### src/rtl/sp_forward_unit_n.sv
// sp_forward_unit_n
//   Registered stack-pointer forwarding unit. Picks the youngest in-flight SP
//   update among N_SRC pipeline stages for the stage that reads SP. The result
//   is registered with one cycle of latency. The unit supports stall-hold and
//   flush, and keeps a saturating count of forward hits.
//
// Ports
//   clk           rising-edge clock
//   rst           synchronous active-high reset; overrides every other input
//   enable        unit enable; 0 turns a would-be hit into a miss
//   stall         freezes every registered output; inputs are ignored
//   flush         clears forwarding state; wins over a simultaneous stall
//   sp_src        consumer stage requests SP this cycle
//   stack_op      per-source "this stage writes SP" flag, bit 0 = youngest
//   sp_value      packed source values, source i at [i*SP_W +: SP_W]
//   sp_fwd_value  registered forwarded SP
//   sp_fwd_hit    sp_fwd_value holds valid forwarded data
//   sp_fwd_sel    registered index of the winning source (0 on miss)
//   fwd_count     saturating count of registered hits since reset

// Per-source priority slot. Slots are chained from youngest to oldest. A slot
// wins when its stage writes SP and no younger stage does. Its value is masked
// to zero unless it wins, so the winning value can be recovered by OR-ing the
// outputs of all slots.
module sp_fwd_slot #(
   parameter int SP_W = 32
) (
   input  logic            op_i,
   input  logic            younger_any_i,
   input  logic [SP_W-1:0] value_i,
   output logic            win_o,
   output logic            any_o,
   output logic [SP_W-1:0] value_o
);
   assign win_o   = op_i & ~younger_any_i;
   assign any_o   = op_i | younger_any_i;
   assign value_o = value_i & {SP_W{win_o}};
endmodule

module sp_forward_unit_n #(
   parameter int SP_W      = 32,
   parameter int N_SRC     = 2,
   parameter int SEL_W     = 1,
   parameter int CNT_W     = 16,
   parameter bit MISS_ZERO = 1'b1
) (
   input  logic                  clk,
   input  logic                  rst,
   input  logic                  enable,
   input  logic                  stall,
   input  logic                  flush,
   input  logic                  sp_src,
   input  logic [N_SRC-1:0]      stack_op,
   input  logic [N_SRC*SP_W-1:0] sp_value,
   output logic [SP_W-1:0]       sp_fwd_value,
   output logic                  sp_fwd_hit,
   output logic [SEL_W-1:0]      sp_fwd_sel,
   output logic [CNT_W-1:0]      fwd_count
);

   typedef enum logic [1:0] {
      ST_IDLE = 2'd0,
      ST_FWD  = 2'd1,
      ST_HOLD = 2'd2
   } state_e;

   // All registered state lives in one struct so that the stall, flush and
   // update paths each show which fields they change.
   typedef struct packed {
      state_e           state;
      logic             prev_fwd;   // HOLD was entered from FWD
      logic [SP_W-1:0]  value;
      logic [SEL_W-1:0] sel;
      logic [CNT_W-1:0] cnt;
   } fwd_state_t;

   fwd_state_t out_q, out_d;

   // ---------------- priority select ----------------
   logic [N_SRC:0]                 any_chain;
   logic [N_SRC-1:0]               win;
   logic [N_SRC-1:0][SP_W-1:0]     slot_val;
   logic [SP_W-1:0]                win_value;
   logic [SEL_W-1:0]               win_sel;
   logic                           req;

   assign any_chain[0] = 1'b0;

   for (genvar i = 0; i < N_SRC; i++) begin : g_slot
      sp_fwd_slot #(.SP_W(SP_W)) u_slot (
         .op_i          (stack_op[i]),
         .younger_any_i (any_chain[i]),
         .value_i       (sp_value[i*SP_W +: SP_W]),
         .win_o         (win[i]),
         .any_o         (any_chain[i+1]),
         .value_o       (slot_val[i])
      );
   end

   // At most one bit of win is set, so OR-reduction acts as a one-hot mux
   // and encoder.
   always_comb begin
      win_value = '0;
      win_sel   = '0;
      for (int i = 0; i < N_SRC; i++) begin
         win_value = win_value | slot_val[i];
         if (win[i]) win_sel = win_sel | SEL_W'(i);
      end
   end

   // The end of the chain is |stack_op.
   assign req = enable & sp_src & any_chain[N_SRC];

   // ---------------- next state ----------------
   always_comb begin
      out_d = out_q;
      if (flush) begin
         out_d.state    = ST_IDLE;
         out_d.prev_fwd = 1'b0;
         out_d.sel      = '0;
         if (MISS_ZERO) out_d.value = '0;
      end else if (stall) begin
         // A stall that lasts several cycles stays in HOLD. Only the first
         // stall cycle records where the unit came from.
         if (out_q.state != ST_HOLD) begin
            out_d.prev_fwd = (out_q.state == ST_FWD);
            out_d.state    = ST_HOLD;
         end
      end else if (req) begin
         out_d.state    = ST_FWD;
         out_d.prev_fwd = 1'b0;
         out_d.value    = win_value;
         out_d.sel      = win_sel;
         if (out_q.cnt != {CNT_W{1'b1}}) out_d.cnt = out_q.cnt + 1'b1;
      end else begin
         out_d.state    = ST_IDLE;
         out_d.prev_fwd = 1'b0;
         out_d.sel      = '0;
         if (MISS_ZERO) out_d.value = '0;
      end
   end

   always_ff @(posedge clk) begin
      if (rst) begin
         out_q.state    <= ST_IDLE;
         out_q.prev_fwd <= 1'b0;
         out_q.value    <= '0;
         out_q.sel      <= '0;
         out_q.cnt      <= '0;
      end else begin
         out_q <= out_d;
      end
   end

   // ---------------- outputs ----------------
   // Hit is decoded from registered state only. During HOLD it reflects the
   // state the unit was in when the stall began.
   assign sp_fwd_hit   = (out_q.state == ST_FWD) |
                         ((out_q.state == ST_HOLD) & out_q.prev_fwd);
   assign sp_fwd_value = out_q.value;
   assign sp_fwd_sel   = out_q.sel;
   assign fwd_count    = out_q.cnt;

endmodule

### config.mk
export PLATFORM = asap7
export DESIGN_NAME = sp_forward_unit_n
export DESIGN_NICKNAME = d
export VERILOG_FILES = /design/src/rtl/sp_forward_unit_n.sv
export SDC_FILE = /design/constraint.sdc
export NUM_CORES = 1
export LEC_CHECK = 0
export BUFFER_PORTS_ARGS = -buffer_cell BUFx2_ASAP7_75t_R
export CORE_AREA = 1 1 10.8 11
export CORNER = TC
export DETAILED_ROUTE_END_ITERATION = 16
export DIE_AREA = 0 0 11.8 12
export GPL_ROUTABILITY_DRIVEN = 0
export HOLD_SLACK_MARGIN = 6.0
export PLACE_DENSITY = 0.76
export SYNTH_ARGS = -nofsm -noshare
export SYNTH_HDL_FRONTEND = slang
export SYNTH_SLANG_ARGS = --single-unit
### constraint.sdc
# times in ps, capacitances in fF
create_clock -name clk -period 260 [get_ports clk]
set_input_delay 52 -clock clk [delete_from_list [all_inputs] [get_ports clk]]
set_output_delay 52 -clock clk [all_outputs]
set_load 2 [all_outputs]
==> flow_metrics.tcl, run 1 <==
set metrics [dict create \
    yosys.area_share.simple_pct 19.8 \
    syn_area_um2 42.2 \
    grt_pass1_wl_mm 1.47 \
    ys_seq_elements 52 \
    multiInputGateArea_um2 19.1 \
    synthArstFlopShare_pct 0 \
    synth_comb_area_leader "compound AO/OA/AOI/OAI gates" \
    setup_violations 0 \
    status "finished clean" \
    crit_path_cell_trace "OR5x1, OR5x2, OA31x2, AOI211x1" \
    grt_pass1_vias 3207 \
    drt_iter0_drc 93 \
    ys_dominant_reg_cell "DFFHQNx1" \
    finalCritPeriodShare_pct 98.3 \
    ys_warn_count 1 \
    syn-instance-count 350 \
    drv_cap 0 \
    cp_slowest_cell "OR5x2" \
    dp.cells 496 \
    clk_latency_ps 58 \
    viasPerCell 6.47 \
    finalSetupTns_ps 0 \
    layout_commonest_cell "BUFx2" \
    ctsHoldBuffers 0 \
    peakVddDrop_uv 3780 \
    cts_buffer_depth 2 \
    layoutNonFillerInstCount 504 \
    final_nets 504 \
    wl_per_cell_um 1.82 \
    cts_buffers 5 \
    postLayoutSetupSlackWorst_ps 4.34 \
    start_util_pct 44.4 \
    grt_remaining_overflow 0 \
    worstPathRequired_ps 301 \
    drc 0 \
    syn-num-nets 422 \
    yosysTopAreaCellShare_pct 36.0 \
    synth_area_leaders "DFFHQNx1 36%, BUFx2 11%, INVx1 5.6%" \
    end_kind "register" \
    fmaxAchievable_mhz 3910 \
    total_leakage_power_nw 50.5 \
    dp_hpwl_um 717 \
    syn_to_final_growth_pct 20.6 \
    worst_ep_arrival_time_ps 297 \
    die_h_um 12 \
    worst_path_largest_cell_delay_ps 74 \
    finalMaxSlewViolations 0 \
    critPathMaxFanout 7 \
    synth_top_cell_by_area "DFFHQNx1" \
    p_per_area_mw_per_mm2 8680 \
    dp_slack_ps 4.21 \
    synth_compound_area_share_pct 25.4 \
    grt_start_max_net_pins 35 \
    finalHoldViolCount 0 \
    synth_fa_ha_area_share_pct 0 \
    cts_tree "built" \
    finClkSkew_ps 5.83 \
    ys_seq_area_share_pct 36.0 \
    portBuffers 121 \
    grt_setup_unrepaired "false" \
    synth_xor_area_share_pct 0 \
    worstSetupPathType "reg2reg" \
    core-area_um2 95.0 \
    vias 3259 \
    min_period_ps 256 \
    dieArea_um2 142 \
    postRouteAntennaNets 0 \
    cts_num_sinks 52 \
    cts-root-buf "BUFx2" \
    ios 122 \
    worst_pin_slew_ps 87.9 \
    hold_path.class "in2reg" \
    final_util_pct 53.5 \
    htree_num_levels 2 \
    critPathLaunchType "register" \
    diodes 0 \
    finalWirelength_um 919 \
    syn_area_per_cell_um2 0.120 \
    slew_headroom_pct 72.5 \
    dr.pass1.iters 5 \
    die_w_um 11.8 \
    fill_cells 515 \
    cts.clk_slew.worst_paths_ps 44 \
    area.sequential_um2 15.2 \
    layout_common_cells "125 x BUFx2, 54 x INVx1, 52 x DFFHQNx1, 24 x AND2x2, 24 x BUFx3" \
    rows 36 \
    drive_gt1_share_pct 53.9 \
    synthDistinctLibCells 30 \
    grt_usage_pct 7.87 \
]
-- metrics by stage --
step | cell area, um2 | power (W) | hold WS, ps
after global placement | 49.7 | 0.000304 | 71.1
final | 50.9 | 0.000441 | 18.0
after floorplan | 42.2 | 0.000283 | 67.9
after CTS | 50.8 | 0.000444 | 15.9
after global routing | 50.9 | 0.000453 | 14.8
after detailed placement | 49.7 | 0.000305 | 70.6
-- logic make-up (layout without fill, tap and decap cells) --
logic type / after synthesis / count (layout)
compound gates: 89 / 89
buf+inv: 125 / 207
flops: 52 / 52
simple gates: 84 / 84
-- registers in the layout (all words and copies together), names as in the netlist --
signal,flops
sp_fwd_value,32
fwd_count,16
out_q,3
sp_fwd_sel,1
-- final timing paths --
| kind | slack [ps] | to | from | cells past startpoint |
|---|---|---|---|---|
| hold / removal | 18 | fwd_count[9] | rst | 2 |
| setup reg to reg | 4 | fwd_count[9] | fwd_count[4] | 4 |
| hold reg to reg | 70 | fwd_count[15] | fwd_count[15] | 2 |
| setup / recovery | 4 | fwd_count[9] | fwd_count[4] | 4 |
-- cells in the mapped netlist (3+ instances only) --
cell type	number
NOR2x1	11
INVx1	54
AND3x1	4
OAI21x1	9
AND2x2	24
OR5x1	5
BUFx2	64
BUFx6f	5
OA211x2	18
NOR3x1	6
AND5x1	3
AND3x2	4
NAND2x1	4
DFFHQNx1	52
OR3x1	7
OR2x2	4
OR4x1	5
AO32x1	18
OA21x2	20
AO221x1	14
AO21x1	5
-- layer usage --
layer	wire length (um)	track usage, %	vias to the layer above
M7	0	0	-
M3	397	14.4	200
M6	0	0	0
M4	89	2.17	70
M1	-	-	1329
M2	348	17.8	1660
M5	83	4.37	0
-- critical path, delay by kind of cell, from the launching register on --
family	cells	cell delay [ps]
simple gates	2	134
compound gates	2	46
flops	1	60
-- area by class of cell --
type | count | share of cell area, %
inverters | 54 | 4.64
well taps | 72 | 4.13
clock buffers | 7 | 1.98
flip-flops and latches | 52 | 29.8
repair buffers | 146 | 21.9
multi-input cells | 173 | 37.5
-- power breakdown --
group / switching [W] / leakage, nW / total (W) / internal (W)
Combinational: 0.0000254 / 37.7 / 0.0000542 / 0.0000287
Clock: 0.0000737 / 1.36 / 0.000148 / 0.0000739
Sequential: 0.00000102 / 11.4 / 0.000240 / 0.000239
Total: 0.000100 / 50.5 / 0.000441 / 0.000341
-- repair_timing --
action	CTS	global route
setup buffers	0	1
resized for setup	1	1
pin swaps	0	2
setup endpoints to repair	1	3
(Power assumes the default switching activity.)
==> inputs of run 2 (changes only) <==
RECOVER_POWER = 100   (was default)
clock period = 220 ps   (was 260 ps; I/O delays follow)
==> run 2 against run 1 <==
Net effect: the flow now finishes with violations (negative setup slack); sequential power up 18%; clock power grew 15%; global-route usage is 0.35 points higher; clock skew is 0.77 ps higher; routed wire length up 5.5%; die area is the same; critical path type unchanged; largest cell class unchanged.
==> flow_metrics.tcl, run 2 (synthesis gave the netlist of run 1 again) <==
set metrics [dict create \
    ios 122 \
    drc 0 \
    grt_remaining_overflow 0 \
    cts_tree "built" \
    total_leakage_power_nw 60.7 \
    dr.pass1.iters 4 \
    critPathLaunchType "register" \
    crit_buf_inv 0 \
    reg2reg_slack_ps -34 \
    finalPower_w 0.000521 \
    end_kind "register" \
    portBuffers 121 \
    p_per_area_mw_per_mm2 9480 \
    holdPathStages 3 \
    wl_m4_um 113 \
    vias 3446 \
    worst_ep_arrival_time_ps 297 \
    layout_commonest_cell "BUFx2" \
    violations "negative setup slack" \
    htree_num_levels 2 \
    wl_per_cell_um 1.81 \
    cts-root-buf "BUFx2" \
    worstPathRequired_ps 263 \
    final_nets 534 \
    status "complete, but fails checks" \
    drt_iter0_drc 79 \
    cts_num_sinks 52 \
    drv_cap 0 \
    cts_buffers 5 \
    crit_path_cell_trace "OR5x1, OR5x2, OA31x2, AOI211x1" \
    reg2reg_depth 4 \
    die_w_um 11.8 \
    grt_pass1_wl_mm 1.53 \
    critPathMaxFanout 7 \
    diodes 0 \
    reg2reg_to "fwd_count[9]" \
    cts_buffer_depth 2 \
    die_h_um 12 \
    syn_to_final_growth_pct 30.4 \
    dp_hpwl_um 736 \
    min_period_ps 254 \
    rows 36 \
    wl_m2_um 343 \
    grt_pass1_vias 3459 \
    core-area_um2 95.0 \
    finalSetupTns_ps -390 \
    finClkSkew_ps 6.60 \
    finalMaxSlewViolations 0 \
    hold_path.class "in2reg" \
    worst_pin_slew_ps 120 \
    slew_headroom_pct 62.6 \
    grt_start_max_net_pins 35 \
    worstSetupPathType "reg2reg" \
    largest_register_ffs 32 \
    ctsHoldBuffers 0 \
    setup_violations 21 \
    fmaxAchievable_mhz 3940 \
    start_util_pct 44.4 \
    peakVddDrop_uv 4190 \
    worst_path_largest_cell_delay_ps 71 \
    wl_m3_um 440 \
    postRouteAntennaNets 0 \
    cp_slowest_cell "OR5x2" \
    finalWirelength_um 970 \
    viasPerCell 6.44 \
    drive_gt1_share_pct 60.7 \
    grt_usage_pct 8.21 \
    r2r_start "fwd_count[0]" \
    path_delay_family "simple AND/OR/NAND/NOR gates" \
    layout_common_cells "113 x BUFx2, 52 x DFFHQNx1, 52 x BUFx3, 38 x INVx1, 24 x AND2x2" \
    cts.clk_slew.worst_paths_ps 52 \
    clk_latency_ps 60 \
    finalHoldViolCount 0 \
    postLayoutSetupSlackWorst_ps -33.7 \
    dieArea_um2 142 \
    hold_end "fwd_count[3]" \
    grt_setup_unrepaired "true" \
    worstHoldStart "rst" \
    finalCritPeriodShare_pct 115 \
]
[run 2: cell types whose count changed in the layout (fill, tap and decap cells not counted), moves of 5 or more]
cell and delta:
BUFx2 -12, BUFx3 +28, INVx2 +12, INVx1 -16, BUFx6f +14, INVx3 +5
[run 2: worst reg2reg max path: cells and delay by family (launching register included)]
family             cells  stage delay (ps)
and+or+nand+nor        2              130
DFF                    1               62
AOI/OAI and AO/OA      2               44
[run 2: worst max-delay path by stage]
| stage | start | end | slack (ps) | cells after the start |
|---|---|---|---|---|
| 2_1_floorplan | fwd_count[8] | fwd_count[2] | -32 | 7 |
| 3_3_place_gp | fwd_count[4] | fwd_count[9] | -30 | 4 |
| 3_5_place_dp | fwd_count[4] | fwd_count[9] | -34 | 4 |
| 4_1_cts | fwd_count[2] | fwd_count[9] | -33 | 4 |
| 5_1_grt | fwd_count[2] | fwd_count[9] | -39 | 4 |
| 6_report | fwd_count[0] | fwd_count[9] | -34 | 4 |
[run 2: timing repair]
item / in CTS / in global routing
setup buffers: 14 / 7
gates resized for setup: 34 / 20
pin swaps: 7 / 1
cloned: 0 / 0
setup endpoints to repair: 32 / 33
[run 2: area by class of cell]
| class | instances | area (um2) |
|---|---|---|
| clock buffer | 6 | 0.802 |
| tap | 72 | 2.10 |
| clock inverter | 2 | 0.190 |
| multi-input combinational | 173 | 19.3 |
| inverter | 54 | 2.65 |
| sequential | 52 | 15.2 |
| fill | 499 | 40.0 |
| timing repair buffer | 176 | 14.8 |
[run 2: layer usage]
| layer | up-vias | share of wire (%) | GRT usage [%] |
|---|---|---|---|
| M7 | - | 0 | 0 |
| M3 | 225 | 45 | 16.0 |
| M2 | 1759 | 35 | 16.3 |
| M4 | 74 | 12 | 4.18 |
| M1 | 1388 | - | - |
| M6 | 0 | 0 | 0 |
| M5 | 0 | 7.4 | 3.94 |
[run 2: where the power goes]
part           switching [W]  internal, W  leakage, nW
clock network      0.0000967    0.0000738         1.29
registers         0.00000121     0.000282         11.4
logic              0.0000312    0.0000362         48.0
[run 2: stage by stage]
step / setup WS (ps) / util, % / cells / instance area, um2 / hold WS, ps
final: -33.7 / 57.9 / 535 / 55.0 / 14.1
after global routing: -38.8 / 57.9 / 535 / 55.0 / 10.2
after CTS: -32.6 / 56.8 / 530 / 54.0 / 12.3
after detailed placement: -34.1 / 53.8 / 510 / 51.1 / 73.6
after global placement: -29.8 / 53.8 / 510 / 51.1 / 72.2
after floorplan: -31.8 / - / 350 / 42.2 / 67.9
==> inputs of run 3 (changes only) <==
ABC_AREA = 1   (was default)
CORE_AREA = 1 1 11.4 11.6   (was 1 1 10.8 11)
DIE_AREA = 0 0 12.4 12.6   (was 0 0 11.8 12)
PLACE_DENSITY = 0.74   (was 0.76)
==> run 3 against run 2 <==
Net effect: the run still ends with negative setup slack unresolved; total power is 6.1% higher; sequential cell count unchanged; largest cell class unchanged; non-clock buffer count rose by 38; largest power group unchanged; first-iteration DRC count is 29% lower; routed wire length grew 15%; fmax rose by 5.5%; critical endpoint is now sp_fwd_hit.
==> flow_metrics.tcl, run 3 <==
set metrics [dict create \
    total_leakage_power_nw 76.2 \
    final_nets 638 \
    min_period_ps 240 \
    finalWirelength_mm 1.12 \
    syn-num-nets 489 \
    holdPathStages 3 \
    ys_dominant_reg_cell "DFFHQNx1" \
    final_util_pct 61.8 \
    fmaxAchievable_mhz 4160 \
    setup_violations 25 \
    cts_tree "built" \
    largest_register_ffs 32 \
    die_h_um 12.6 \
    fill_cells 548 \
    yosysTopAreaCellShare_pct 32.3 \
    synth_top_cell_by_area "DFFHQNx1" \
    reg2reg_depth 7 \
    cts_num_sinks 52 \
    drive_gt1_share_pct 58.0 \
    drt_iter0_drc 56 \
    worstPathRequired_ps 176 \
    ios 122 \
    finClkSkew_ps 6.67 \
    synth_area_leaders "DFFHQNx1 32%, BUFx2 11%, OA21x2 10%" \
    viasPerCell 6.15 \
    cts.clk_slew.worst_paths_ps 52 \
    grt_pass1_vias 3883 \
    drv_cap 0 \
    syn_area_per_cell_um2 0.113 \
    ys_warn_count 1 \
    postLayoutSetupSlackWorst_ps -20.4 \
    vias 3956 \
    drc 0 \
    diodes 0 \
    grt_start_max_net_pins 35 \
    syn_to_final_growth_pct 39.8 \
    core-area_um2 106 \
    dp_hpwl_um 806 \
    dieArea_um2 156 \
    p_per_area_mw_per_mm2 8410 \
    worst_pin_slew_ps 120 \
    worstSetupPathType "reg2out" \
    postRouteAntennaNets 0 \
    wl_per_cell_um 1.74 \
    grt_pass1_wl_mm 1.73 \
    violations "negative setup slack" \
    slew_headroom_pct 62.4 \
    htree_num_levels 2 \
    finalCritPeriodShare_pct 109 \
    critPathMaxFanout 2 \
    cts_buffer_depth 2 \
    syn_area_um2 47.0 \
    hold_path.class "in2reg" \
    rows 38 \
    status "complete, but fails checks" \
    grt_setup_unrepaired "true" \
    dp_slack_ps -3.61 \
    grt_remaining_overflow 0 \
    clk_latency_ps 61 \
    yosysMostFrequentCell "BUFx2" \
    dr.pass1.iters 2 \
    finalSetupTns_ps -250 \
    synth_common_cells "68 x BUFx2, 58 x INVx1, 52 x DFFHQNx1" \
    cts_buffers 5 \
    start_util_pct 44.2 \
    critPathLaunchType "register" \
    worst_ep_arrival_time_ps 196 \
    portBuffers 121 \
    synthArstFlopShare_pct 0 \
    cts-root-buf "BUFx2" \
    layout_commonest_cell "BUFx2" \
    ys_seq_area_share_pct 32.3 \
    ys_seq_elements 52 \
    synthDistinctLibCells 24 \
    die_w_um 12.4 \
    syn-instance-count 417 \
    layout_common_cells "119 x BUFx2, 74 x BUFx3, 52 x DFFHQNx1, 47 x OA21x2, 42 x INVx1" \
    end_kind "primary output" \
    grt_usage_pct 8.52 \
    finalHoldViolCount 0 \
    finalPower_w 0.000553 \
    finalMaxSlewViolations 0 \
    peakVddDrop_uv 3840 \
]
[run 3: cell types whose count changed in the layout (fill, tap and decap cells not counted), moves of 18 or more]
cell     delta
OA211x2    -18
NAND2x2    +19
BUFx3      +22
AO32x1     -18
AND2x2     -18
AOI21x1    +18
OA21x2     +27
AND3x1     +34
[run 3: worst max-delay path, stage by stage, from the launching register on]
cell	delay, ps
DFFHQNx1	63
INVx1	11
OR3x1	30
OAI21x1	11
BUFx3	22
[run 3: per-layer routing]
metal  wire, um  vias to the layer above  global-route usage, %  share of wire, %
M7            0                        -                      0                 0
M6            0                        0                      0                 0
M5           89                        2                   4.58               8.0
M4          103                      106                   3.70               9.2
M3          545                      238                   17.1                49
M2          381                     2015                   16.5                34
M1            -                     1595                      -                 -
[run 3: cells by family (layout without fill, tap and decap cells)]
logic type | after synthesis | after routing | synth area share [%]
XOR/XNOR | 6 | 6 | 2.05
flip-flops | 52 | 52 | 32.3
AND/OR/NAND/NOR | 120 | 120 | 23.8
AO/OA/AOI/OAI | 108 | 108 | 24.9
buffers and inverters | 131 | 281 | 17.1
[run 3: per-stage QoR]
step,area (um2),hold WS [ps],cells
after floorplan,47.0,54.6,417
after global placement,56.8,65.5,585
after detailed placement,56.8,65.5,585
after CTS,63.3,8.67,624
after global routing,65.7,6.33,643
final,65.7,10.3,643
[run 3: final cells by class]
type	count	area [um2]	area share, %
Clock inverter	1	0.321	0.488
Clock buffer	7	1.01	1.53
Multi-Input combinational cell	234	25.4	38.7
Sequential cell	52	15.2	23.1
Timing Repair Buffer	214	18.6	28.3
Tap cell	76	2.22	3.37
Inverter	59	3.03	4.62
[run 3: worst paths after layout]
path                                    from               end  slack, ps
worst min-delay path            sp_value[59]  sp_fwd_value[27]         10
worst max register to register  fwd_count[2]     fwd_count[14]        -16
worst min register to register    sp_fwd_sel        sp_fwd_sel         65
worst max-delay path               out_q[50]        sp_fwd_hit        -20
[run 3: what timing repair did]
action | in CTS | in global routing
cloned | 1 | 0
endpoints found under the hold margin | 0 | 7
gates resized for setup | 71 | 23
hold buffers | 0 | 7
pin swaps | 30 | 17
setup buffers | 30 | 13
setup endpoints to repair | 31 | 33
[run 3: where the power goes]
group          internal, W  leakage (nW)  switching [W]
sequential        0.000282          11.4     0.00000131
clock            0.0000910          1.51      0.0000992
combinational    0.0000419          63.3      0.0000374
